This run uses the ASAP7 PDK with modified .lib files. The gates' delay, capacitance and power values were changed, so the results differ from those of the original ASAP7. The other PDK files (.lef, .gds, wire RC) are unchanged.

`src/rtl/tx_frame_serializer_pkg.sv`:
```
// Shared types and helpers for the CADU frame serializer (tx_frame_serializer and tx_nrzm_enc).
package tx_pkg;

  typedef enum logic {TX_IDLE = 1'b0, TX_SHIFT = 1'b1} tx_state_e;

  localparam int unsigned SYM_BITS_BPSK = 1;
  localparam int unsigned SYM_BITS_QPSK = 2;
  localparam int unsigned SYM_BITS_QUAD = 4;

  function automatic int unsigned sym_count(input int unsigned w, input int unsigned sym_bits);
    return w / sym_bits;
  endfunction

  function automatic bit sym_bits_legal(input int unsigned sym_bits);
    return (sym_bits == SYM_BITS_BPSK) || (sym_bits == SYM_BITS_QPSK) || (sym_bits == SYM_BITS_QUAD);
  endfunction

endpackage

```
`src/rtl/tx_frame_serializer_nrzm_enc.sv`:
```
// NRZ-M differential encoder, one independent lane per symbol bit; used only when TX_SER_NRZM_EN is defined.
module tx_nrzm_enc #(
  parameter int unsigned SYM_BITS = 1
) (
  input  logic                clk_i,
  input  logic                rst_i,
  input  logic                clr_i,
  input  logic                stb_i,
  input  logic [SYM_BITS-1:0] sym_i,
  output logic [SYM_BITS-1:0] sym_o
);

  logic [SYM_BITS-1:0] lane_r;

  // Encoded value the next symbol will take; the caller only uses it on a strobe.
  assign sym_o = lane_r ^ sym_i;

  // Lane state: toggles per '1' bit on each strobe, cleared whenever the serializer idles.
  always_ff @(posedge clk_i) begin
    if (rst_i) begin
      lane_r <= {SYM_BITS{1'b0}};
    end else if (clr_i) begin
      lane_r <= {SYM_BITS{1'b0}};
    end else if (stb_i) begin
      lane_r <= lane_r ^ sym_i;
    end else begin
      lane_r <= lane_r;
    end
  end

endmodule

```
`src/rtl/tx_frame_serializer.sv`:
```
// Frame-in, symbol-out CADU serializer with a shadow buffer for gapless back-to-back frames.
// Optional NRZ-M line coding is enabled by defining TX_SER_NRZM_EN.
module tx_frame_serializer
  import tx_pkg::*;
#(
  parameter int unsigned FRAME_BYTES = 20,
  parameter int unsigned SYM_BITS    = 1,
  parameter int unsigned CNT_W       = 32
) (
  input  logic                     clk_i,
  input  logic                     rst_i,
  input  logic [FRAME_BYTES*8-1:0] data_i,
  input  logic                     valid_i,
  output logic                     ready_o,
  input  logic [CNT_W-1:0]         cycles_per_sym_i,
  output logic [SYM_BITS-1:0]      data_o,
  output logic                     valid_o,
  output logic                     sym_stb_o,
  output logic                     sof_o,
  output logic                     eof_o
);

  localparam int unsigned W     = FRAME_BYTES * 8;
  localparam int unsigned NSYM  = sym_count(W, SYM_BITS);
  localparam int unsigned IDX_W = (NSYM > 1) ? $clog2(NSYM) : 1;
  localparam logic [IDX_W-1:0] LAST_IDX = IDX_W'(NSYM - 1);

  if (!sym_bits_legal(SYM_BITS) || ((W % SYM_BITS) != 0)) begin : g_bad_cfg
    $error("tx_frame_serializer: SYM_BITS must be 1, 2 or 4 and divide the frame width");
  end

  tx_state_e           state_r, state_s;
  logic [W-1:0]        active_r, active_s, shadow_r, shadow_s;
  logic                shadow_full_r, shadow_full_s;
  logic [CNT_W-1:0]    hold_r, hold_s, cnt_r, cnt_s;
  logic [IDX_W-1:0]    idx_r, idx_s;
  logic                valid_s, stb_s, sof_s, eof_s;
  logic [SYM_BITS-1:0] sym_s, enc_sym_s, data_s;
  logic                xfer_s, sym_end_s, frame_end_s, load_s;

  assign xfer_s        = valid_i & ready_o;
  assign sym_end_s     = (state_r == TX_SHIFT) && (cnt_r == (hold_r - CNT_W'(1)));
  assign frame_end_s   = sym_end_s && (idx_r == LAST_IDX);
  assign load_s        = shadow_full_r && ((state_r == TX_IDLE) || frame_end_s);
  assign shadow_full_s = (shadow_full_r & ~load_s) | xfer_s;
  assign shadow_s      = xfer_s ? data_i : shadow_r;
  // data_o only changes on a symbol boundary or when the line goes idle.
  assign data_s        = stb_s ? enc_sym_s : (valid_s ? data_o : {SYM_BITS{1'b0}});

  // Next-state and next-output decode; a load takes priority so frames chain without a gap.
  always_comb begin
    state_s  = state_r;
    active_s = active_r;
    hold_s   = hold_r;
    cnt_s    = cnt_r;
    idx_s    = idx_r;
    valid_s  = valid_o;
    stb_s    = 1'b0;
    sof_s    = 1'b0;
    eof_s    = eof_o;
    sym_s    = {SYM_BITS{1'b0}};
    if (load_s) begin
      state_s  = TX_SHIFT;
      active_s = shadow_r << SYM_BITS;
      hold_s   = (cycles_per_sym_i == {CNT_W{1'b0}}) ? CNT_W'(1) : cycles_per_sym_i;
      cnt_s    = {CNT_W{1'b0}};
      idx_s    = {IDX_W{1'b0}};
      valid_s  = 1'b1;
      stb_s    = 1'b1;
      sof_s    = 1'b1;
      sym_s    = shadow_r[W-1 -: SYM_BITS];
      eof_s    = (LAST_IDX == {IDX_W{1'b0}});
    end else begin
      case (state_r)
        TX_IDLE: begin
          valid_s = 1'b0;
          eof_s   = 1'b0;
        end
        TX_SHIFT: begin
          if (frame_end_s) begin
            state_s = TX_IDLE;
            valid_s = 1'b0;
            eof_s   = 1'b0;
            cnt_s   = {CNT_W{1'b0}};
            idx_s   = {IDX_W{1'b0}};
          end else if (sym_end_s) begin
            cnt_s    = {CNT_W{1'b0}};
            idx_s    = idx_r + IDX_W'(1);
            stb_s    = 1'b1;
            sym_s    = active_r[W-1 -: SYM_BITS];
            active_s = active_r << SYM_BITS;
            eof_s    = (idx_s == LAST_IDX);
          end else begin
            cnt_s = cnt_r + CNT_W'(1);
          end
        end
        default: begin
          state_s = TX_IDLE;
          valid_s = 1'b0;
          eof_s   = 1'b0;
        end
      endcase
    end
  end

`ifdef TX_SER_NRZM_EN
  logic clr_s;
  assign clr_s = (state_s == TX_IDLE);

  tx_nrzm_enc #(.SYM_BITS(SYM_BITS)) u_nrzm (
    .clk_i (clk_i),
    .rst_i (rst_i),
    .clr_i (clr_s),
    .stb_i (stb_s),
    .sym_i (sym_s),
    .sym_o (enc_sym_s)
  );
`else
  assign enc_sym_s = sym_s;
`endif

  // FSM state register.
  always_ff @(posedge clk_i) begin
    if (rst_i) begin
      state_r <= TX_IDLE;
    end else begin
      state_r <= state_s;
    end
  end

  // Frame buffers, symbol timing and registered outputs.
  always_ff @(posedge clk_i) begin
    if (rst_i) begin
      active_r      <= {W{1'b0}};
      shadow_r      <= {W{1'b0}};
      shadow_full_r <= 1'b0;
      hold_r        <= CNT_W'(1);
      cnt_r         <= {CNT_W{1'b0}};
      idx_r         <= {IDX_W{1'b0}};
      data_o        <= {SYM_BITS{1'b0}};
      valid_o       <= 1'b0;
      sym_stb_o     <= 1'b0;
      sof_o         <= 1'b0;
      eof_o         <= 1'b0;
      ready_o       <= 1'b1;
    end else begin
      active_r      <= active_s;
      shadow_r      <= shadow_s;
      shadow_full_r <= shadow_full_s;
      hold_r        <= hold_s;
      cnt_r         <= cnt_s;
      idx_r         <= idx_s;
      data_o        <= data_s;
      valid_o       <= valid_s;
      sym_stb_o     <= stb_s;
      sof_o         <= sof_s;
      eof_o         <= eof_s;
      ready_o       <= ~shadow_full_s;
    end
  end

endmodule

```
`config.mk`:
```
export PLATFORM = asap7
export DESIGN_NAME = tx_frame_serializer
export DESIGN_NICKNAME = d
export VERILOG_FILES = /design/src/rtl/tx_frame_serializer_pkg.sv /design/src/rtl/tx_frame_serializer_nrzm_enc.sv /design/src/rtl/tx_frame_serializer.sv
export SDC_FILE = /design/constraint.sdc
export NUM_CORES = 1
export LEC_CHECK = 0
export BC_NLDM_LIB_FILES = /design/modified/asap7sc7p5t_AO_RVT_FF_nldm_211120.lib /design/modified/asap7sc7p5t_INVBUF_RVT_FF_nldm_220122.lib /design/modified/asap7sc7p5t_OA_RVT_FF_nldm_211120.lib /design/modified/asap7sc7p5t_SIMPLE_RVT_FF_nldm_211120.lib /design/modified/asap7sc7p5t_SEQ_RVT_FF_nldm_220123.lib
export CAP_MARGIN = 20
export CORE_ASPECT_RATIO = 1.5
export CORE_UTILIZATION = 40
export CORNER = BC
export DETAILED_ROUTE_END_ITERATION = 7
export DONT_BUFFER_PORTS = 1
export HOLD_SLACK_MARGIN = 12.0
export REMOVE_ABC_BUFFERS = 1
export SLEW_MARGIN = 20
export SYNTH_ARGS = -nofsm -noshare
export SYNTH_HDL_FRONTEND = slang
export SYNTH_SLANG_ARGS = --single-unit
```
`constraint.sdc`:
```
# times in ps, capacitances in fF
create_clock -name clk_i -period 460 [get_ports clk_i]
set_clock_uncertainty 5 [all_clocks]
set_input_delay 69 -clock clk_i [delete_from_list [all_inputs] [get_ports clk_i]]
set_output_delay 69 -clock clk_i [all_outputs]
set_load 1 [all_outputs]
```
`asap7_excerpts/config.mk`:
```
# From asap7/config.mk (excerpt)
# The design's config.mk overrides what is set with ?=.
export DONT_USE_CELLS          = *x1p*_ASAP7* *xp*_ASAP7*
export DONT_USE_CELLS          += SDF* ICG*
export IO_PLACER_H             ?= M4
export IO_PLACER_V             ?= M5
export PLACE_DENSITY ?= 0.60
export MIN_ROUTING_LAYER       ?= M2
export MIN_CLK_ROUTING_LAYER   ?= M4
export MAX_ROUTING_LAYER       ?= M7
```
`asap7_excerpts/tech.lef`:
```
# From asap7/lef/asap7_tech_1x_201209.lef (excerpt)
LAYER M1
  TYPE ROUTING ;
  DIRECTION VERTICAL ;
  PITCH 0.036 ;
  WIDTH 0.018 ;
END M1
LAYER M2
  TYPE ROUTING ;
  DIRECTION HORIZONTAL ;
  WIDTH 0.018 ;
  PITCH 0.045 0.036 ;
END M2
LAYER M3
  TYPE ROUTING ;
  DIRECTION VERTICAL ;
  PITCH 0.036 ;
  WIDTH 0.018 ;
END M3
LAYER M4
  TYPE ROUTING ;
  DIRECTION HORIZONTAL ;
  PITCH 0.048 ;
  WIDTH 0.024 ;
END M4
LAYER M5
  TYPE ROUTING ;
  DIRECTION VERTICAL ;
  PITCH 0.048 ;
  WIDTH 0.024 ;
END M5
LAYER M6
  TYPE ROUTING ;
  DIRECTION HORIZONTAL ;
  PITCH 0.064 ;
  WIDTH 0.032 ;
END M6
LAYER M7
  TYPE ROUTING ;
  DIRECTION VERTICAL ;
  PITCH 0.064 ;
  WIDTH 0.032 ;
  TYPE ROUTING ;
  DIRECTION VERTICAL ;
END M7
# From asap7/lef/asap7sc7p5t_28_R_1x_220121a.lef (excerpt)
SITE asap7sc7p5t
  CLASS CORE ;
  SIZE 0.054 BY 0.270 ;
END asap7sc7p5t
```
`asap7_excerpts/setRC.tcl`:
```
# From asap7/setRC.tcl (excerpt)
# Resistance in kohm and capacitance in fF, per um of wire. Final timing uses extracted values instead.
set_layer_rc -layer M2 -resistance 4.62311E-02 -capacitance 1.84542E-01
set_layer_rc -layer M3 -resistance 3.63251E-02 -capacitance 1.53955E-01
set_layer_rc -layer M4 -resistance 2.03083E-02 -capacitance 1.89434E-01
set_layer_rc -layer M5 -resistance 1.93005E-02 -capacitance 1.71593E-01
set_layer_rc -layer M6 -resistance 1.18619E-02 -capacitance 1.76146E-01
set_layer_rc -layer M7 -resistance 1.25311E-02 -capacitance 1.47030E-01
set_wire_rc -signal -resistance 3.23151E-02 -capacitance 1.73323E-01
set_wire_rc -clock -resistance 5.13971E-02 -capacitance 1.44549E-01
```
`asap7_excerpts/modified/cells.lib`:
```
/* modified .lib: these are not the original PDK's values */
/* Excerpt of the modified library that the flow read. It holds, for a selection of cell families,
   the type with the most total area after synthesis of run 1. Some cells of the worst setup path
   after layout of run 1 are included. Some of that path's arcs have their delay table, with only
   the index points near the path's slews and loads. Where several tables fit an arc's edges, the
   slowest sets its delay; tables that set no delay on this path are left out. The other tables are
   samples, cut to their first index points. All files have the units and conditions of the first.
   Everything else is left out. */
/* /design/modified/asap7sc7p5t_AO_RVT_FF_nldm_211120.lib (modified) */
library (asap7sc7p5t_AO_RVT_FF_nldm_211120) {
  delay_model : table_lookup;
  capacitive_load_unit (1,ff);
  leakage_power_unit : "1pW";
  time_unit : "1ps";
  voltage_unit : "1V";
  nom_voltage : 0.77;
  lu_table_template (delay_template_7x7_x1) {
    variable_1 : input_net_transition;
    variable_2 : total_output_net_capacitance;
  }
  cell (AO32x1_ASAP7_75t_R) {
    area : 0.11664;
    leakage_power () {
      value : 34.0407;
    }
    pin (Y) {
      direction : output;
      function : "(A1 * A2 * A3) + (B1 * B2)";
      max_capacitance : 46.08;
      timing () {
        related_pin : "B1";
        timing_sense : positive_unate;
        timing_type : combinational;
        when : "(A1 * A2 * !A3 * B2)";
        cell_rise (delay_template_7x7_x1) {
          index_1 ("20, 40, 80, 160");
          index_2 ("0.72, 1.44");
          values ( \
            "13.0148, 14.7318", \
            "15.5542, 17.3118", \
            "18.9368, 20.7612", \
            "23.2085, 25.2208" \
          );
        }
      }
    }
    pin (A1) {
      direction : input;
      capacitance : 0.517018;
    }
    pin (A2) {
      direction : input;
      capacitance : 0.436855;
    }
    pin (A3) {
      direction : input;
      capacitance : 0.481227;
    }
    pin (B1) {
      direction : input;
      capacitance : 0.451895;
    }
    pin (B2) {
      direction : input;
      capacitance : 0.412073;
    }
  }
}
/* /design/modified/asap7sc7p5t_INVBUF_RVT_FF_nldm_220122.lib (modified) */
library (asap7sc7p5t_INVBUF_RVT_FF_nldm_211120) {
  lu_table_template (delay_template_7x7_x1) {
    variable_1 : input_net_transition;
    variable_2 : total_output_net_capacitance;
  }
  cell (BUFx2_ASAP7_75t_R) {
    area : 0.0729;
    leakage_power () {
      value : 32.1821;
    }
    pin (Y) {
      direction : output;
      function : "A";
      max_capacitance : 92.16;
    }
    pin (A) {
      direction : input;
      capacitance : 0.617435;
    }
  }
  cell (BUFx3_ASAP7_75t_R) {
    area : 0.08748;
    pin (Y) {
      direction : output;
      function : "A";
      max_capacitance : 92.16;
      timing () {
        related_pin : "A";
        timing_sense : positive_unate;
        timing_type : combinational;
        cell_rise (delay_template_7x7_x1) {
          index_1 ("40, 80, 160");
          index_2 ("11.52, 23.04");
          values ( \
            "28.8286, 38.8655", \
            "33.5608, 43.658", \
            "39.6123, 49.6413" \
          );
        }
      }
    }
    pin (A) {
      direction : input;
      capacitance : 0.742059;
    }
  }
  cell (INVx1_ASAP7_75t_R) {
    area : 0.04374;
    leakage_power () {
      value : 18.2651;
    }
    pin (Y) {
      direction : output;
      function : "!A";
      max_capacitance : 46.08;
      timing () {
        related_pin : "A";
        timing_sense : negative_unate;
        timing_type : combinational;
        cell_rise (delay_template_7x7_x1) {
          index_1 ("5, 10");
          index_2 ("0.72, 1.44, 2.88");
          values ( \
            "3.50068, 4.83177, 7.43825", \
            "4.49689, 5.96524, 8.55998" \
          );
        }
      }
    }
    pin (A) {
      direction : input;
      capacitance : 0.60167;
    }
  }
}
/* /design/modified/asap7sc7p5t_OA_RVT_FF_nldm_211120.lib (modified) */
library (asap7sc7p5t_OA_RVT_FF_nldm_211120) {
  lu_table_template (delay_template_7x7_x1) {
    variable_1 : input_net_transition;
    variable_2 : total_output_net_capacitance;
  }
  power_lut_template (power_template_7x7_x1) {
    variable_1 : input_transition_time;
    variable_2 : total_output_net_capacitance;
  }
  cell (OA211x2_ASAP7_75t_R) {
    area : 0.11664;
    leakage_power () {
      value : 45.0467;
    }
    pin (Y) {
      direction : output;
      function : "(A1 * B * C) + (A2 * B * C)";
      max_capacitance : 92.16;
      internal_power () {
        related_pin : "C";
        when : "(!A1 * A2 * B)";
        rise_power (power_template_7x7_x1) {
          index_1 ("5, 10");
          index_2 ("1.44, 2.88");
          values ( \
            "0.229777, 0.235784", \
            "0.227647, 0.23345" \
          );
        }
      }
    }
    pin (A1) {
      direction : input;
      capacitance : 0.584459;
    }
    pin (A2) {
      direction : input;
      capacitance : 0.616053;
    }
    pin (B) {
      direction : input;
      capacitance : 0.471978;
    }
    pin (C) {
      direction : input;
      capacitance : 0.483042;
    }
  }
  cell (OA21x2_ASAP7_75t_R) {
    area : 0.10206;
    pin (Y) {
      direction : output;
      function : "(A1 * B) + (A2 * B)";
      max_capacitance : 92.16;
      timing () {
        related_pin : "A1";
        timing_sense : positive_unate;
        timing_type : combinational;
        cell_fall (delay_template_7x7_x1) {
          index_1 ("10, 20");
          index_2 ("11.52, 23.04, 46.08");
          values ( \
            "22.332, 31.8738, 50.6549", \
            "23.8023, 33.3397, 52.1589" \
          );
        }
      }
    }
    pin (A1) {
      direction : input;
      capacitance : 0.667826;
    }
    pin (A2) {
      direction : input;
      capacitance : 0.700369;
    }
    pin (B) {
      direction : input;
      capacitance : 0.687227;
    }
  }
}
/* /design/modified/asap7sc7p5t_SIMPLE_RVT_FF_nldm_211120.lib (modified) */
library (asap7sc7p5t_SIMPLE_RVT_FF_nldm_250407) {
  lu_table_template (delay_template_7x7) {
    variable_1 : input_net_transition;
    variable_2 : total_output_net_capacitance;
  }
  power_lut_template (power_template_7x7) {
    variable_1 : input_transition_time;
    variable_2 : total_output_net_capacitance;
  }
  cell (AND3x1_ASAP7_75t_R) {
    area : 0.08748;
    cell_leakage_power : 25.7929;
    leakage_power () {
      value : 25.7929;
    }
    pin (Y) {
      direction : output;
      function : "(A * B * C)";
      max_capacitance : 46.08;
      timing () {
        related_pin : "C";
        timing_sense : positive_unate;
        timing_type : combinational;
        cell_rise (delay_template_7x7) {
          index_1 ("20, 40, 80");
          index_2 ("1.44, 2.88, 5.76, 11.52");
          values ( \
            "11.4541, 13.8214, 18.0648, 26.1519", \
            "12.4081, 14.8157, 19.1246, 27.2496", \
            "13.8629, 16.2897, 20.6278, 28.8071" \
          );
        }
      }
    }
    pin (A) {
      direction : input;
      capacitance : 0.816653;
    }
    pin (B) {
      direction : input;
      capacitance : 0.765559;
    }
    pin (C) {
      direction : input;
      capacitance : 0.806771;
    }
  }
  cell (NAND2x1_ASAP7_75t_R) {
    area : 0.08748;
    cell_leakage_power : 37.9719;
    leakage_power () {
      value : 37.9719;
    }
    pin (Y) {
      direction : output;
      function : "(!A) + (!B)";
      max_capacitance : 46.08;
      timing () {
        related_pin : "A";
        timing_sense : negative_unate;
        timing_type : combinational;
        cell_rise (delay_template_7x7) {
          index_1 ("5, 10");
          index_2 ("0.72, 1.44");
          values ( \
            "7.21209, 9.0742", \
            "8.7364, 10.6096" \
          );
        }
      }
      internal_power () {
        related_pin : "B";
        rise_power (power_template_7x7) {
          index_1 ("5, 10");
          index_2 ("0.72, 1.44");
          values ( \
            "0.202014, 0.220866", \
            "0.184248, 0.200605" \
          );
        }
      }
    }
    pin (A) {
      direction : input;
      capacitance : 1.35951;
    }
    pin (B) {
      direction : input;
      capacitance : 1.36149;
    }
  }
  cell (NOR2x1_ASAP7_75t_R) {
    area : 0.08748;
    cell_leakage_power : 17.8904;
    leakage_power () {
      value : 17.8904;
    }
    pin (Y) {
      direction : output;
      function : "(!A * !B)";
      max_capacitance : 46.08;
    }
    pin (A) {
      direction : input;
      capacitance : 0.947813;
    }
    pin (B) {
      direction : input;
      capacitance : 0.960645;
    }
  }
  cell (NOR2x2_ASAP7_75t_R) {
    area : 0.1458;
    pin (Y) {
      direction : output;
      function : "(!A * !B)";
      max_capacitance : 92.16;
      timing () {
        related_pin : "B";
        timing_sense : negative_unate;
        timing_type : combinational;
        cell_rise (delay_template_7x7) {
          index_1 ("80, 160, 320");
          index_2 ("11.52, 23.04, 46.08");
          values ( \
            "34.1853, 50.3114, 76.6533", \
            "44.4007, 65.6565, 98.2239", \
            "57.7882, 85.7358, 128.749" \
          );
        }
      }
    }
    pin (A) {
      direction : input;
      capacitance : 1.83423;
    }
    pin (B) {
      direction : input;
      capacitance : 1.93712;
    }
  }
  cell (OR4x1_ASAP7_75t_R) {
    area : 0.10206;
    cell_leakage_power : 32.7792;
    leakage_power () {
      value : 32.7792;
    }
    pin (Y) {
      direction : output;
      function : "(A) + (B) + (C) + (D)";
      max_capacitance : 46.08;
      timing () {
        related_pin : "B";
        timing_sense : positive_unate;
        timing_type : combinational;
        cell_fall (delay_template_7x7) {
          index_1 ("5, 10, 20");
          index_2 ("0.72, 1.44");
          values ( \
            "13.0556, 14.6413", \
            "13.5772, 15.1587", \
            "14.7544, 16.332" \
          );
        }
      }
    }
    pin (A) {
      direction : input;
      capacitance : 0.781747;
    }
    pin (B) {
      direction : input;
      capacitance : 0.730238;
    }
    pin (C) {
      direction : input;
      capacitance : 0.728677;
    }
    pin (D) {
      direction : input;
      capacitance : 0.750227;
    }
  }
  cell (XNOR2x2_ASAP7_75t_R) {
    area : 0.16038;
    pin (Y) {
      direction : output;
      function : "(A * B) + (!A * !B)";
      max_capacitance : 92.16;
      timing () {
        related_pin : "B";
        timing_sense : negative_unate;
        timing_type : combinational;
        when : "!A";
        cell_fall (delay_template_7x7) {
          index_1 ("10, 20, 40");
          index_2 ("1.44, 2.88");
          values ( \
            "18.0321, 19.8448", \
            "19.3693, 21.1829", \
            "21.2193, 23.0163" \
          );
        }
      }
    }
    pin (A) {
      direction : input;
      capacitance : 1.33116;
    }
    pin (B) {
      direction : input;
      capacitance : 1.24764;
    }
  }
  cell (XOR2x2_ASAP7_75t_R) {
    area : 0.16038;
    cell_leakage_power : 78.86;
    leakage_power () {
      value : 78.86;
    }
    pin (Y) {
      direction : output;
      function : "(A * !B) + (!A * B)";
      max_capacitance : 92.16;
    }
    pin (A) {
      direction : input;
      capacitance : 1.22487;
    }
    pin (B) {
      direction : input;
      capacitance : 1.33054;
    }
  }
}
/* /design/modified/asap7sc7p5t_SEQ_RVT_FF_nldm_220123.lib (modified) */
library (asap7sc7p5t_SEQ_RVT_FF_nldm_220123) {
  lu_table_template (delay_template_7x7) {
    variable_1 : input_net_transition;
    variable_2 : total_output_net_capacitance;
  }
  power_lut_template (passive_power_template_7x1) {
    variable_1 : input_transition_time;
  }
  cell (DFFHQNx1_ASAP7_75t_R) {
    area : 0.2916;
    leakage_power () {
      value : 73.842;
    }
    pin (QN) {
      direction : output;
      function : "IQN";
      max_capacitance : 46.08;
      timing () {
        related_pin : "CLK";
        timing_sense : non_unate;
        timing_type : rising_edge;
        cell_rise (delay_template_7x7) {
          index_1 ("10, 20");
          index_2 ("5.76, 11.52");
          values ( \
            "30.3293, 39.433", \
            "31.7996, 40.8951" \
          );
        }
      }
    }
    pin (CLK) {
      direction : input;
      capacitance : 0.495909;
      internal_power () {
        when : "(!D * !QN)";
        fall_power (passive_power_template_7x1) {
          index_1 ("5, 10, 20");
          values ( \
            "0.562052, 0.557515, 0.553478" \
          );
        }
      }
    }
    pin (D) {
      direction : input;
      capacitance : 0.590282;
    }
    ff (IQN,IQNN) {
      clocked_on : "CLK";
      next_state : "!D";
    }
  }
}
```
The following results are with the modified .lib, not the original.
== The excerpt's cells in the synthesized netlist of run 1 ==
Instances and area
  DFFHQNx1: count 399, area of all instances 116.348 µm²
  NAND2x1: count 379, area of all instances 33.155 µm²
  OA211x2: count 194, area of all instances 22.628 µm²
  AO32x1: count 158, area of all instances 18.429 µm²
  BUFx2: count 127, area of all instances 9.258 µm²
  INVx1: count 184, area of all instances 8.048 µm²
  XOR2x2: count 40, area of all instances 6.415 µm²
  AND3x1: count 52, area of all instances 4.549 µm²
  XNOR2x2: count 27, area of all instances 4.330 µm²
  OR4x1: count 21, area of all instances 2.143 µm²
  BUFx3: count 23, area of all instances 2.012 µm²
  NOR2x1: count 12, area of all instances 1.050 µm²
  OA21x2: count 10, area of all instances 1.021 µm²
  NOR2x2: count 1, area of all instances 0.146 µm²
  other types (22): count 344, area of all instances 34.423 µm²
  all cells: count 1971, area of all instances 263.956 µm²

== Cell delays on the worst setup path of the routed design of run 1 ==
Extracted parasitics: loads include the wires, and delays are computed at the effective capacitance, not at the whole load.
Start of the path
  kind: flip-flop to flip-flop
  clock arrival at the launching flip-flop: 66.5 ps
Arcs
  DFFHQNx1: arc CLK to QN, transitions rise to rise, input wire delay 0.0 ps, input slew 13.9 ps, fanout 6, load 6.34 fF, cell delay 31.6 ps
  AND4x2: arc B to Y, transitions rise to rise, input wire delay 0.2 ps, input slew 26.5 ps, fanout 23, load 20.60 fF, cell delay 28.5 ps
  AND5x1: arc A to Y, transitions rise to rise, input wire delay 6.3 ps, input slew 44.2 ps, fanout 5, load 6.61 fF, cell delay 25.7 ps
  AND3x1: arc C to Y, transitions rise to rise, input wire delay 1.2 ps, input slew 26.2 ps, fanout 2, load 2.92 fF, cell delay 14.0 ps
  XNOR2x2: arc B to Y, transitions rise to fall, input wire delay 0.3 ps, input slew 11.9 ps, fanout 2, load 1.75 fF, cell delay 18.6 ps
  OR4x1: arc B to Y, transitions fall to fall, input wire delay 0.2 ps, input slew 6.7 ps, fanout 1, load 1.00 fF, cell delay 13.8 ps
  OR4x1: arc C to Y, transitions fall to fall, input wire delay 0.1 ps, input slew 6.3 ps, fanout 3, load 4.37 fF, cell delay 19.7 ps
  OA21x2: arc A1 to Y, transitions fall to fall, input wire delay 0.9 ps, input slew 17.0 ps, fanout 39, load 44.82 fF, cell delay 33.8 ps
  NOR2x2: arc B to Y, transitions fall to rise, input wire delay 28.6 ps, input slew 122.5 ps, fanout 17, load 14.64 fF, cell delay 42.9 ps
  BUFx3: arc A to Y, transitions rise to rise, input wire delay 3.2 ps, input slew 66.0 ps, fanout 30, load 20.51 fF, cell delay 36.6 ps
  AO32x1: arc B1 to Y, transitions rise to rise, input wire delay 8.6 ps, input slew 53.8 ps, fanout 1, load 0.67 fF, cell delay 16.6 ps
End of the path
  arrival time: 398.2 ps
  required time: 516.8 ps
  setup slack: 118.7 ps

The following results are with the modified .lib, not the original.
==> results of run 1 <==
## cell type report
class | count | area (µm²) | share of cell area
multi-input cells | 1215 | 125 | 0.423
flip-flops and latches | 399 | 116 | 0.393
repair buffers | 409 | 30.8 | 0.104
inverters | 184 | 8.08 | 0.0273
clock buffers | 25 | 7.23 | 0.0244
well taps | 232 | 6.77 | 0.0228
clock inverters | 10 | 1.60 | 0.00541
## through the flow
stage                     power (W)  setup slack [ps]  cell area, µm²  instances  hold WS, ps
final                       0.00266               119             296       2474         13.1
after global routing        0.00273               117             296       2474         12.4
after CTS                   0.00267               141             296       2473         12.1
after detailed placement    0.00152               141             259       2053         17.4
after global placement      0.00152               145             259       2053         17.1
after floorplan             0.00149              -142             250       1798         16.3
## worst min path at each step
stage                                      endpoint  slack, ps  cells after the start
final                     active_r[72]$_SDFFE_PP0P_         13                      2
after global routing      active_r[24]$_SDFFE_PP0P_         12                      2
after CTS                    hold_r[7]$_SDFFE_PP0P_         12                      2
after detailed placement         state_r$_SDFF_PP0_         17                      1
after global placement           state_r$_SDFF_PP0_         17                      1
after floorplan                  state_r$_SDFF_PP0_         16                      1
## tightest hold or removal path: cells and delay by family, from the launching register on
kind                   cells  cell delay [ps]
DFF                        1               20
AOI/OAI and AO/OA          1                8
buffers and inverters      1                4
## flip-flops by register name, summed over array words and instances, names as in the netlist
signal,count
active_r,159
cnt_r,32
data_o,1
eof_o,1
hold_r,32
idx_r,8
ready_o,1
shadow_full_r,1
shadow_r,160
sof_o,1
state_r,1
sym_stb_o,1
valid_o,1
## synth_stat cells
library cell / number / share of area
NOR3x2: 1 / 0.0011
OR3x1: 20 / 0.0066
AND3x1: 52 / 0.017
NAND2x1: 379 / 0.13
NOR3x1: 2 / 0.0012
AND5x1: 16 / 0.0071
AO31x2: 1 / 0.00088
OR5x1: 10 / 0.0044
XNOR2x2: 27 / 0.016
OR2x2: 12 / 0.0040
OA21x2: 10 / 0.0039
OAI22x1: 1 / 0.00055
BUFx6f: 10 / 0.0055
AND4x1: 22 / 0.0085
OA211x2: 194 / 0.086
BUFx5: 2 / 0.00088
AOI211x1: 3 / 0.0020
AOI22x1: 2 / 0.0011
NOR2x1: 12 / 0.0040
BUFx2: 127 / 0.035
OR4x1: 21 / 0.0081
AO22x1: 4 / 0.0020
INVx1: 184 / 0.030
NOR2x2: 1 / 0.00055
AOI21x1: 13 / 0.0057
AO21x1: 170 / 0.056
NAND3x1: 5 / 0.0030
AOI221x1: 1 / 0.00077
XOR2x2: 40 / 0.024
BUFx4f: 11 / 0.0049
AND4x2: 1 / 0.00044
OAI21x1: 10 / 0.0044
BUFx3: 23 / 0.0076
AND2x2: 27 / 0.0089
AO32x1: 158 / 0.070
DFFHQNx1: 399 / 0.44
## kinds of logic (layout without fill, tap and decap cells)
| logic type | Yosys count | in the layout | synth area share |
|---|---|---|---|
| simple gates | 581 | 581 | 0.201 |
| compound gates | 567 | 567 | 0.233 |
| flops | 399 | 399 | 0.441 |
| buf+inv | 357 | 628 | 0.0845 |
| xor+xnor | 67 | 67 | 0.0407 |
## power by group
part / internal, W / switching, W
Clock: 0.000585 / 0.000467
Combinational: 0.000266 / 0.000211
Sequential: 0.00108 / 0.0000505
## layer usage
| metal | routed length, µm | up-vias | share of wire |
|---|---|---|---|
| M1 | - | 7418 | - |
| M7 | 0 | - | 0 |
| M3 | 2910 | 952 | 0.51 |
| M6 | 0 | 0 | 0 |
| M2 | 2180 | 10367 | 0.38 |
| M5 | 166 | 0 | 0.029 |
| M4 | 475 | 138 | 0.083 |
==> run summary, run 1 <==
GR Layer Usage M4: 0.0224
H-tree Lvls: 1
Crit path capture type: flip-flop
Final Setup Violations: 0
DPL Wire Length: 3610 µm
Slew Viols, Final: 0
CP bufs+invs: 1
Syn Inst Count: 1,971
Avg WL per Cell: 2.31 µm
Seq cells post-synth: 399
CTS tree: built
Seq/Total Area, Yosys: 0.441
I/O pin count: 201
Drt drc: 0
Most used cell, CP: OR4x1
Ys Warns: 1
Area added between synthesis and finish: 12.2%
Post-route ant nets: 0
Largest net degree at the start of global routing: 160
Tcrit/Tclk final: 0.742
Leakage: 84.7 nW
Worst R2R Path Depth: 10
Peak VDD IR: 5.66 mV
Max incr delay on CP: 43 ps
Post_cts resized: 0
Core Box Area: 655 µm²
GP Congestion: 0.550
Arr. time, crit path: 398 ps
Die width: 23.0 µm
CTS Hold Bufs: 385
Share of post-route cells with drive strength above 1: 0.339
Critical Path Start: hold_r[1]$_SDFFE_PP0P_
Effective utilization at floorplan: 0.403
M3 usage: 0.189
Crit-path cells: AND4x2, AND5x1, AND3x1, XNOR2x2, OR4x1, OR4x1, OA21x2, NOR2x2, BUFx3, AO32x1
CTS root buf: BUFx8
First-pass GRT wire length: 8960 µm
Total congestion overflow: 0
Iter 0 DRT Violations: 390
Worst hold path type: flip-flop to flip-flop
Port bufs: 0
Post-CTS Setup Inserts: 0
Chip height: 33.5 µm
Worst R2R Start: hold_r[1]$_SDFFE_PP0P_
Worst setup endpoint: active_r[67]$_SDFFE_PP0P_
Hold Startpoint: shadow_r[71]$_SDFFE_PP0P_
Commonest cells after routing, fill and taps aside: 399 x DFFHQNx1, 386 x BUFx2, 378 x NAND2x1
Setup crit start kind: flip-flop
Final hold vios: 0
First-pass DRT Iterations: 4
Busiest grt layer: M2
Final min period: 341 ps
RSZ-0062 raised after global routing: no
Least-Margin Pin Slew: 262 ps
CP Max Fanout: 39
Gr usage total: 0.0872
Status: finished clean
# rows: 116
Critical path type: flip-flop to flip-flop
Syn Area/Cell: 0.134 µm²
Vias in the first global route: 17,819
Pwr dens: 8980 nW/µm²
# fillers: 3,181
Worst skew pair latency: 72 ps
Via count: 18,875
Clk buf depth: 3
Slowest cell on crit path: NOR2x2
Number of diodes: 0
Final setup TNS: 0 ps
Routed vias/inst: 7.63
Reg-to-reg endpoint: active_r[67]$_SDFFE_PP0P_
Leading cell type in the layout, fill and taps excluded: DFFHQNx1
Top cell family by delay on the critical path: simple AND/OR/NAND/NOR gates
TritonCTS Buffers: 20
Synth Cell Area: 264 µm²
Slew HR: 0.182
Max Clock Freq: 2.93 GHz
Distinct cells, synth: 36
Max Cap Violations: 0
Crit path required time: 517 ps
TritonCTS sink count: 399
Final Util: 0.453
M2 global-route usage: 0.193
Flop2flop setup slack: 119 ps
Die area: 769 µm²
CP Depth: 10
Total Nets Final: 2,424
Total routed wirelength: 5730 µm
CTS clk-pin slew, worst paths: 16 ps
No activity file was read; power rests on OpenSTA's default activity.
==> run 2, diff against run 1 <==
clock period = 346 ps   (was 460 ps; I/O delays follow)
The following results are with the modified .lib, not the original.
==> run summary, run 2 (synthesized netlist as in run 1, its figures left out) <==
Leakage: 89.1 nW (was 84.7 nW)
DPL Wire Length: 3770 µm (was 3610 µm)
Core Box Area: 655 µm² (unchanged)
Port bufs: 0 (unchanged)
Design area: 314 µm² (was 296 µm²)
Effective utilization at floorplan: 0.403 (unchanged)
Post-route ant nets: 0 (unchanged)
Biggest regs: shadow_r (160), active_r (159) (unchanged)
Post-CTS Setup Inserts: 0 (unchanged)
Largest net degree at the start of global routing: 160 (unchanged)
Routed vias/inst: 7.48 (was 7.63)
Worst R2R Path Depth: 10 (unchanged)
Area added between synthesis and finish: 19.0% (was 12.2%)
RSZ-0062 raised after global routing: no (unchanged)
Largest register FFs: 160 (unchanged)
CTS clk-pin slew, worst paths: 18 ps (was 16 ps)
Final min period: 321 ps (was 341 ps)
Crit path capture type: flip-flop (unchanged)
Reg-to-reg endpoint: active_r[17]$_SDFFE_PP0P_ (was active_r[67]$_SDFFE_PP0P_)
Clk buf depth: 3 (unchanged)
Final hold vios: 0 (unchanged)
Worst hold path type: flip-flop to flip-flop (unchanged)
Pwr dens: 11,300 nW/µm² (was 8980 nW/µm²)
Vias in the first global route: 18,126 (was 17,819)
Hold Startpoint: shadow_r[3]$_SDFFE_PP0P_ (was shadow_r[71]$_SDFFE_PP0P_)
# rows: 116 (unchanged)
Total routed wirelength: 6120 µm (was 5730 µm)
TritonCTS sink count: 399 (unchanged)
Max Cap Violations: 0 (unchanged)
GP Congestion: 0.557 (was 0.550)
Peak VDD IR: 5.92 mV (was 5.66 mV)
TritonCTS Buffers: 19 (was 20)
Leading cell type in the layout, fill and taps excluded: BUFx2 (was DFFHQNx1)
Die area: 769 µm² (unchanged)
Via count: 20,336 (was 18,875)
Register with the most flip-flops: shadow_r (unchanged)
CTS Hold Bufs: 422 (was 385)
Flop2flop setup slack: 25 ps (was 119 ps)
Die width: 23.0 µm (unchanged)
Least-Margin Pin Slew: 263 ps (was 262 ps)
Post-place instance area: 261 µm² (was 259 µm²)
CTS tree: built (unchanged)
First-pass GRT wire length: 9220 µm (was 8960 µm)
Chip height: 33.5 µm (unchanged)
Overall Power: 0.00356 W (was 0.00266 W)
Drt drc: 0 (unchanged)
CTS root buf: BUFx8 (unchanged)
Max Clock Freq: 3.11 GHz (was 2.93 GHz)
Worst R2R Start: hold_r[1]$_SDFFE_PP0P_ (unchanged)
Avg WL per Cell: 2.25 µm (was 2.31 µm)
I/O pin count: 201 (unchanged)
Status: finished clean (unchanged)
Post_cts resized: 0 (unchanged)
Critical path type: flip-flop to flip-flop (unchanged)
Iter 0 DRT Violations: 495 (was 390)
Setup crit start kind: flip-flop (unchanged)
# fillers: 3,084 (was 3,181)
Commonest cells after routing, fill and taps aside: 613 x BUFx2, 399 x DFFHQNx1, 378 x NAND2x1 (was 399 x DFFHQNx1, 386 x BUFx2, 378 x NAND2x1)
Slew HR: 0.177 (was 0.182)
Arr. time, crit path: 376 ps (was 398 ps)
Total congestion overflow: 0 (unchanged)
Total Nets Final: 2,669 (was 2,424)
Number of diodes: 0 (unchanged)
Crit path required time: 401 ps (was 517 ps)
Worst Hold Path EP: active_r[4]$_SDFFE_PP0P_ (was active_r[72]$_SDFFE_PP0P_)
Worst skew pair latency: 69 ps (was 72 ps)
Hold path cells: 2 (unchanged)
Gr usage total: 0.0898 (was 0.0872)
Critical Path Start: hold_r[1]$_SDFFE_PP0P_ (unchanged)
Tcrit/Tclk final: 0.928 (was 0.742)
H-tree Lvls: 1 (unchanged)
First-pass DRT Iterations: 4 (unchanged)
Share of post-route cells with drive strength above 1: 0.404 (was 0.339)
Final Setup Violations: 0 (unchanged)
Slew Viols, Final: 0 (unchanged)
CP Max Fanout: 36 (was 39)
[run 2: cell count changes in the layout (fill, tap and decap cells not counted), sizes merged]
cell     previous run  this run
BUF               434       680
INV               191       189
CKINVDC             3         2
[run 2: report_power, final]
group	internal (W)	switching, W	total, W
clock network	0.000730	0.000594	0.00132
logic	0.000415	0.000312	0.000728
registers	0.00144	0.0000677	0.00150
total	0.00258	0.000974	0.00356
[run 2: final cells by class]
cell class                 count  area (µm²)  share of cell area
sequential                   399         116               0.371
clock inverter                 7        1.05             0.00334
multi-input combinational   1215         125               0.399
inverter                     184        8.08              0.0257
timing repair buffer         655        49.4               0.157
tap                          232        6.77              0.0215
clock buffer                  25        6.94              0.0221
[run 2: stage by stage]
| stage | hold WS (ps) | cells | setup WS, ps | setup TNS [ps] | utilization |
|---|---|---|---|---|---|
| detailed placement | 17.2 | 2071 | 43.2 | 0 | 0.399 |
| global route | 13.6 | 2717 | 18.4 | 0 | 0.480 |
| CTS | 2.33 | 2525 | 40.4 | 0 | 0.458 |
| finish | 13.3 | 2717 | 24.8 | 0 | 0.480 |
| global placement | 17.0 | 2071 | 45.9 | 0 | 0.399 |
| floorplan | 16.3 | 1798 | -256 | -69148 | - |
[run 2: how the worst max path moves through the flow]
stage	depth (start not counted)	slack, ps	endpoint
floorplan	3	-256	shadow_r[0]$_SDFFE_PP0P_
global placement	10	46	active_r[137]$_SDFFE_PP0P_
detailed placement	10	43	active_r[22]$_SDFFE_PP0P_
CTS	10	40	active_r[14]$_SDFFE_PP0P_
global route	10	18	active_r[17]$_SDFFE_PP0P_
finish	10	25	active_r[17]$_SDFFE_PP0P_
[run 2: worst max-delay path, stage by stage, from the launching register on]
cell and delay, ps:
DFFHQNx1 32, AND4x2 28, AND5x1 26, AND3x1 14
XNOR2x2 19, OR4x1 14, OR4x1 20, OA21x2 30
NOR2x2 44, BUFx6f 27, AO32x1 17
[run 2: metal layers]
metal	up-vias	routed length, µm	global-route usage
M7	-	3	0
M6	2	0	0
M5	2	131	0.0163
M4	137	481	0.0221
M3	1138	3210	0.196
M2	11151	2290	0.199
M1	7906	-	-
==> run 3, diff against run 2 <==
CORE_ASPECT_RATIO = unset   (was 1.5)
The following results are with the modified .lib, not the original.
==> run summary, run 3 (synthesized netlist as in run 1, its figures left out) <==
Status: finished clean (unchanged)
Worst skew pair latency: 74 ps (was 69 ps)
WL M2: 2340 µm (was 2290 µm)
TritonCTS sink count: 399 (unchanged)
Combinational power share: 0.197 (was 0.205)
Largest net degree at the start of global routing: 160 (unchanged)
Post-route ant nets: 0 (unchanged)
GP Congestion: 0.582 (was 0.557)
Vias in the first global route: 18,088 (was 18,126)
Final hold vios: 0 (unchanged)
Avg WL per Cell: 2.20 µm (was 2.25 µm)
Register with the most flip-flops: shadow_r (unchanged)
Routed vias/inst: 7.33 (was 7.48)
DPL Wire Length: 3680 µm (was 3770 µm)
Setup crit start kind: flip-flop (unchanged)
CTS tree: built (unchanged)
Final setup TNS: 0 ps (unchanged)
First-pass DRT Iterations: 4 (unchanged)
Core Box Area: 651 µm² (was 655 µm²)
Max Clock Freq: 3.23 GHz (was 3.11 GHz)
CP Max Fanout: 99 (was 36)
Slew Viols, Final: 0 (unchanged)
First-pass GRT wire length: 9100 µm (was 9220 µm)
Max Cap Violations: 0 (unchanged)
Hold Slack: 13.0 ps (was 13.3 ps)
Final min period: 309 ps (was 321 ps)
Die area: 767 µm² (was 769 µm²)
Biggest regs: shadow_r (160), active_r (159) (unchanged)
Clk buf depth: 3 (unchanged)
Max incr delay on CP: 45 ps (was 44 ps)
Leading cell type in the layout, fill and taps excluded: BUFx2 (unchanged)
Port bufs: 0 (unchanged)
Final Util: 0.482 (was 0.480)
Peak VDD IR: 4.82 mV (was 5.92 mV)
Routed wl M4: 485 µm (was 481 µm)
# rows: 94 (was 116)
Seq pwr share: 0.417 (was 0.423)
Final Setup Violations: 0 (unchanged)
Largest register FFs: 160 (unchanged)
NetSw: 0.000985 W (was 0.000974 W)
Sw Share: 0.273 (was 0.274)
Pwr dens: 11,500 nW/µm² (was 11,300 nW/µm²)
Crit-path cells: INVx2, BUFx6f (was AND4x2, AND5x1, AND3x1, XNOR2x2, OR4x1, OR4x1, OA21x2, NOR2x2, BUFx6f, AO32x1)
CTS clk-pin slew, worst paths: 19 ps (was 18 ps)
Critical path type: flip-flop to primary output (was flip-flop to flip-flop)
Leakage: 89.0 nW (was 89.1 nW)
Arr. time, crit path: 252 ps (was 376 ps)
Least-Margin Pin Slew: 218 ps (was 263 ps)
Total congestion overflow: 0 (unchanged)
Overall Power: 0.00361 W (was 0.00356 W)
CTS root buf: BUFx8 (unchanged)
Die width: 27.7 µm (was 23.0 µm)
RSZ-0062 raised after global routing: no (unchanged)
I/O pin count: 201 (unchanged)
H-tree Lvls: 1 (unchanged)
Drt drc: 0 (unchanged)
M3 routed WL: 2970 µm (was 3210 µm)
TritonCTS Buffers: 21 (was 19)
Number of diodes: 0 (unchanged)
Crit path capture type: primary output (was flip-flop)
Chip height: 27.7 µm (was 33.5 µm)
Area added between synthesis and finish: 18.8% (was 19.0%)
Total Nets Final: 2,660 (was 2,669)
Via count: 19,891 (was 20,336)
Slowest cell on crit path: BUFx6f (was NOR2x2)
Gr usage total: 0.0889 (was 0.0898)
Crit path required time: 289 ps (was 401 ps)
Slew HR: 0.320 (was 0.177)
Iter 0 DRT Violations: 431 (was 495)
Total routed wirelength: 5960 µm (was 6120 µm)
Tcrit/Tclk final: 0.894 (was 0.928)
Clk pwr share: 0.386 (was 0.372)
Share of post-route cells with drive strength above 1: 0.402 (was 0.404)
Worst hold path type: flip-flop to flip-flop (unchanged)
P_int: 0.00262 W (was 0.00258 W)
Effective utilization at floorplan: 0.405 (was 0.403)
Commonest cells after routing, fill and taps aside: 607 x BUFx2, 399 x DFFHQNx1, 378 x NAND2x1 (was 613 x BUFx2, 399 x DFFHQNx1, 378 x NAND2x1)
==> run 3: power by group through the flow <==
stage | combinational, W | clock [W] | sequential [W]
floorplan | 0.000442 | 0 | 0.00154
global placement | 0.000483 | 0 | 0.00155
detailed placement | 0.000485 | 0 | 0.00155
CTS | 0.000645 | 0.00141 | 0.00151
global route | 0.000739 | 0.00145 | 0.00151
finish | 0.000710 | 0.00139 | 0.00150
==> run 3: per-stage QoR <==
step / cell area, µm² / setup WS [ps] / cells
final: 314 / 36.7 / 2714
after global routing: 314 / 41.7 / 2714
after CTS: 300 / 68.4 / 2530
after detailed placement: 261 / 69.8 / 2071
after global placement: 261 / 67.5 / 2071
after floorplan: 250 / -256 / 1798
==> run 3: repair_timing <==
action / in CTS / in global routing
setup buffers: 0 / 0
hold buffers: 423 / 184
endpoints found under the hold margin: 199 / 175
gates resized for setup: 0 / 0
==> run 3: layer usage <==
metal / GRT usage / share of wire / up-vias
M4: 0.0222 / 0.081 / 159
M1: - / - / 7890
M5: 0.0173 / 0.027 / 0
M3: 0.183 / 0.50 / 1009
M7: 0 / 0 / -
M6: 0 / 0 / 0
M2: 0.209 / 0.39 / 10833
==> run 3: path summary, 6_finish.rpt <==
path                                            startpoint                         end  slack, ps  cells after the start
worst min register to register  shadow_r[135]$_SDFFE_PP0P_  active_r[136]$_SDFFE_PP0P_         13                      2
worst min-delay path            shadow_r[135]$_SDFFE_PP0P_  active_r[136]$_SDFFE_PP0P_         13                      2
worst max-delay path                    ready_o$_SDFF_PP1_                     ready_o         37                      2
worst max register to register          ready_o$_SDFF_PP1_  shadow_r[104]$_SDFFE_PP0P_         52                      6
==> run 3: cell type report <==
class                      instances  area (µm²)
tap                              236        6.88
clock inverter                    10        1.18
inverter                         184        8.08
timing repair buffer             644        48.5
multi-input combinational       1215         125
sequential                       399         116
fill                            3183         337
clock buffer                      26        7.29
==> run 3: worst max-delay path, delay by kind of cell, from the launching register on <==
| kind | cells | cell delay (ps) |
|---|---|---|
| buffers and inverters | 2 | 59 |
| DFF | 1 | 22 |
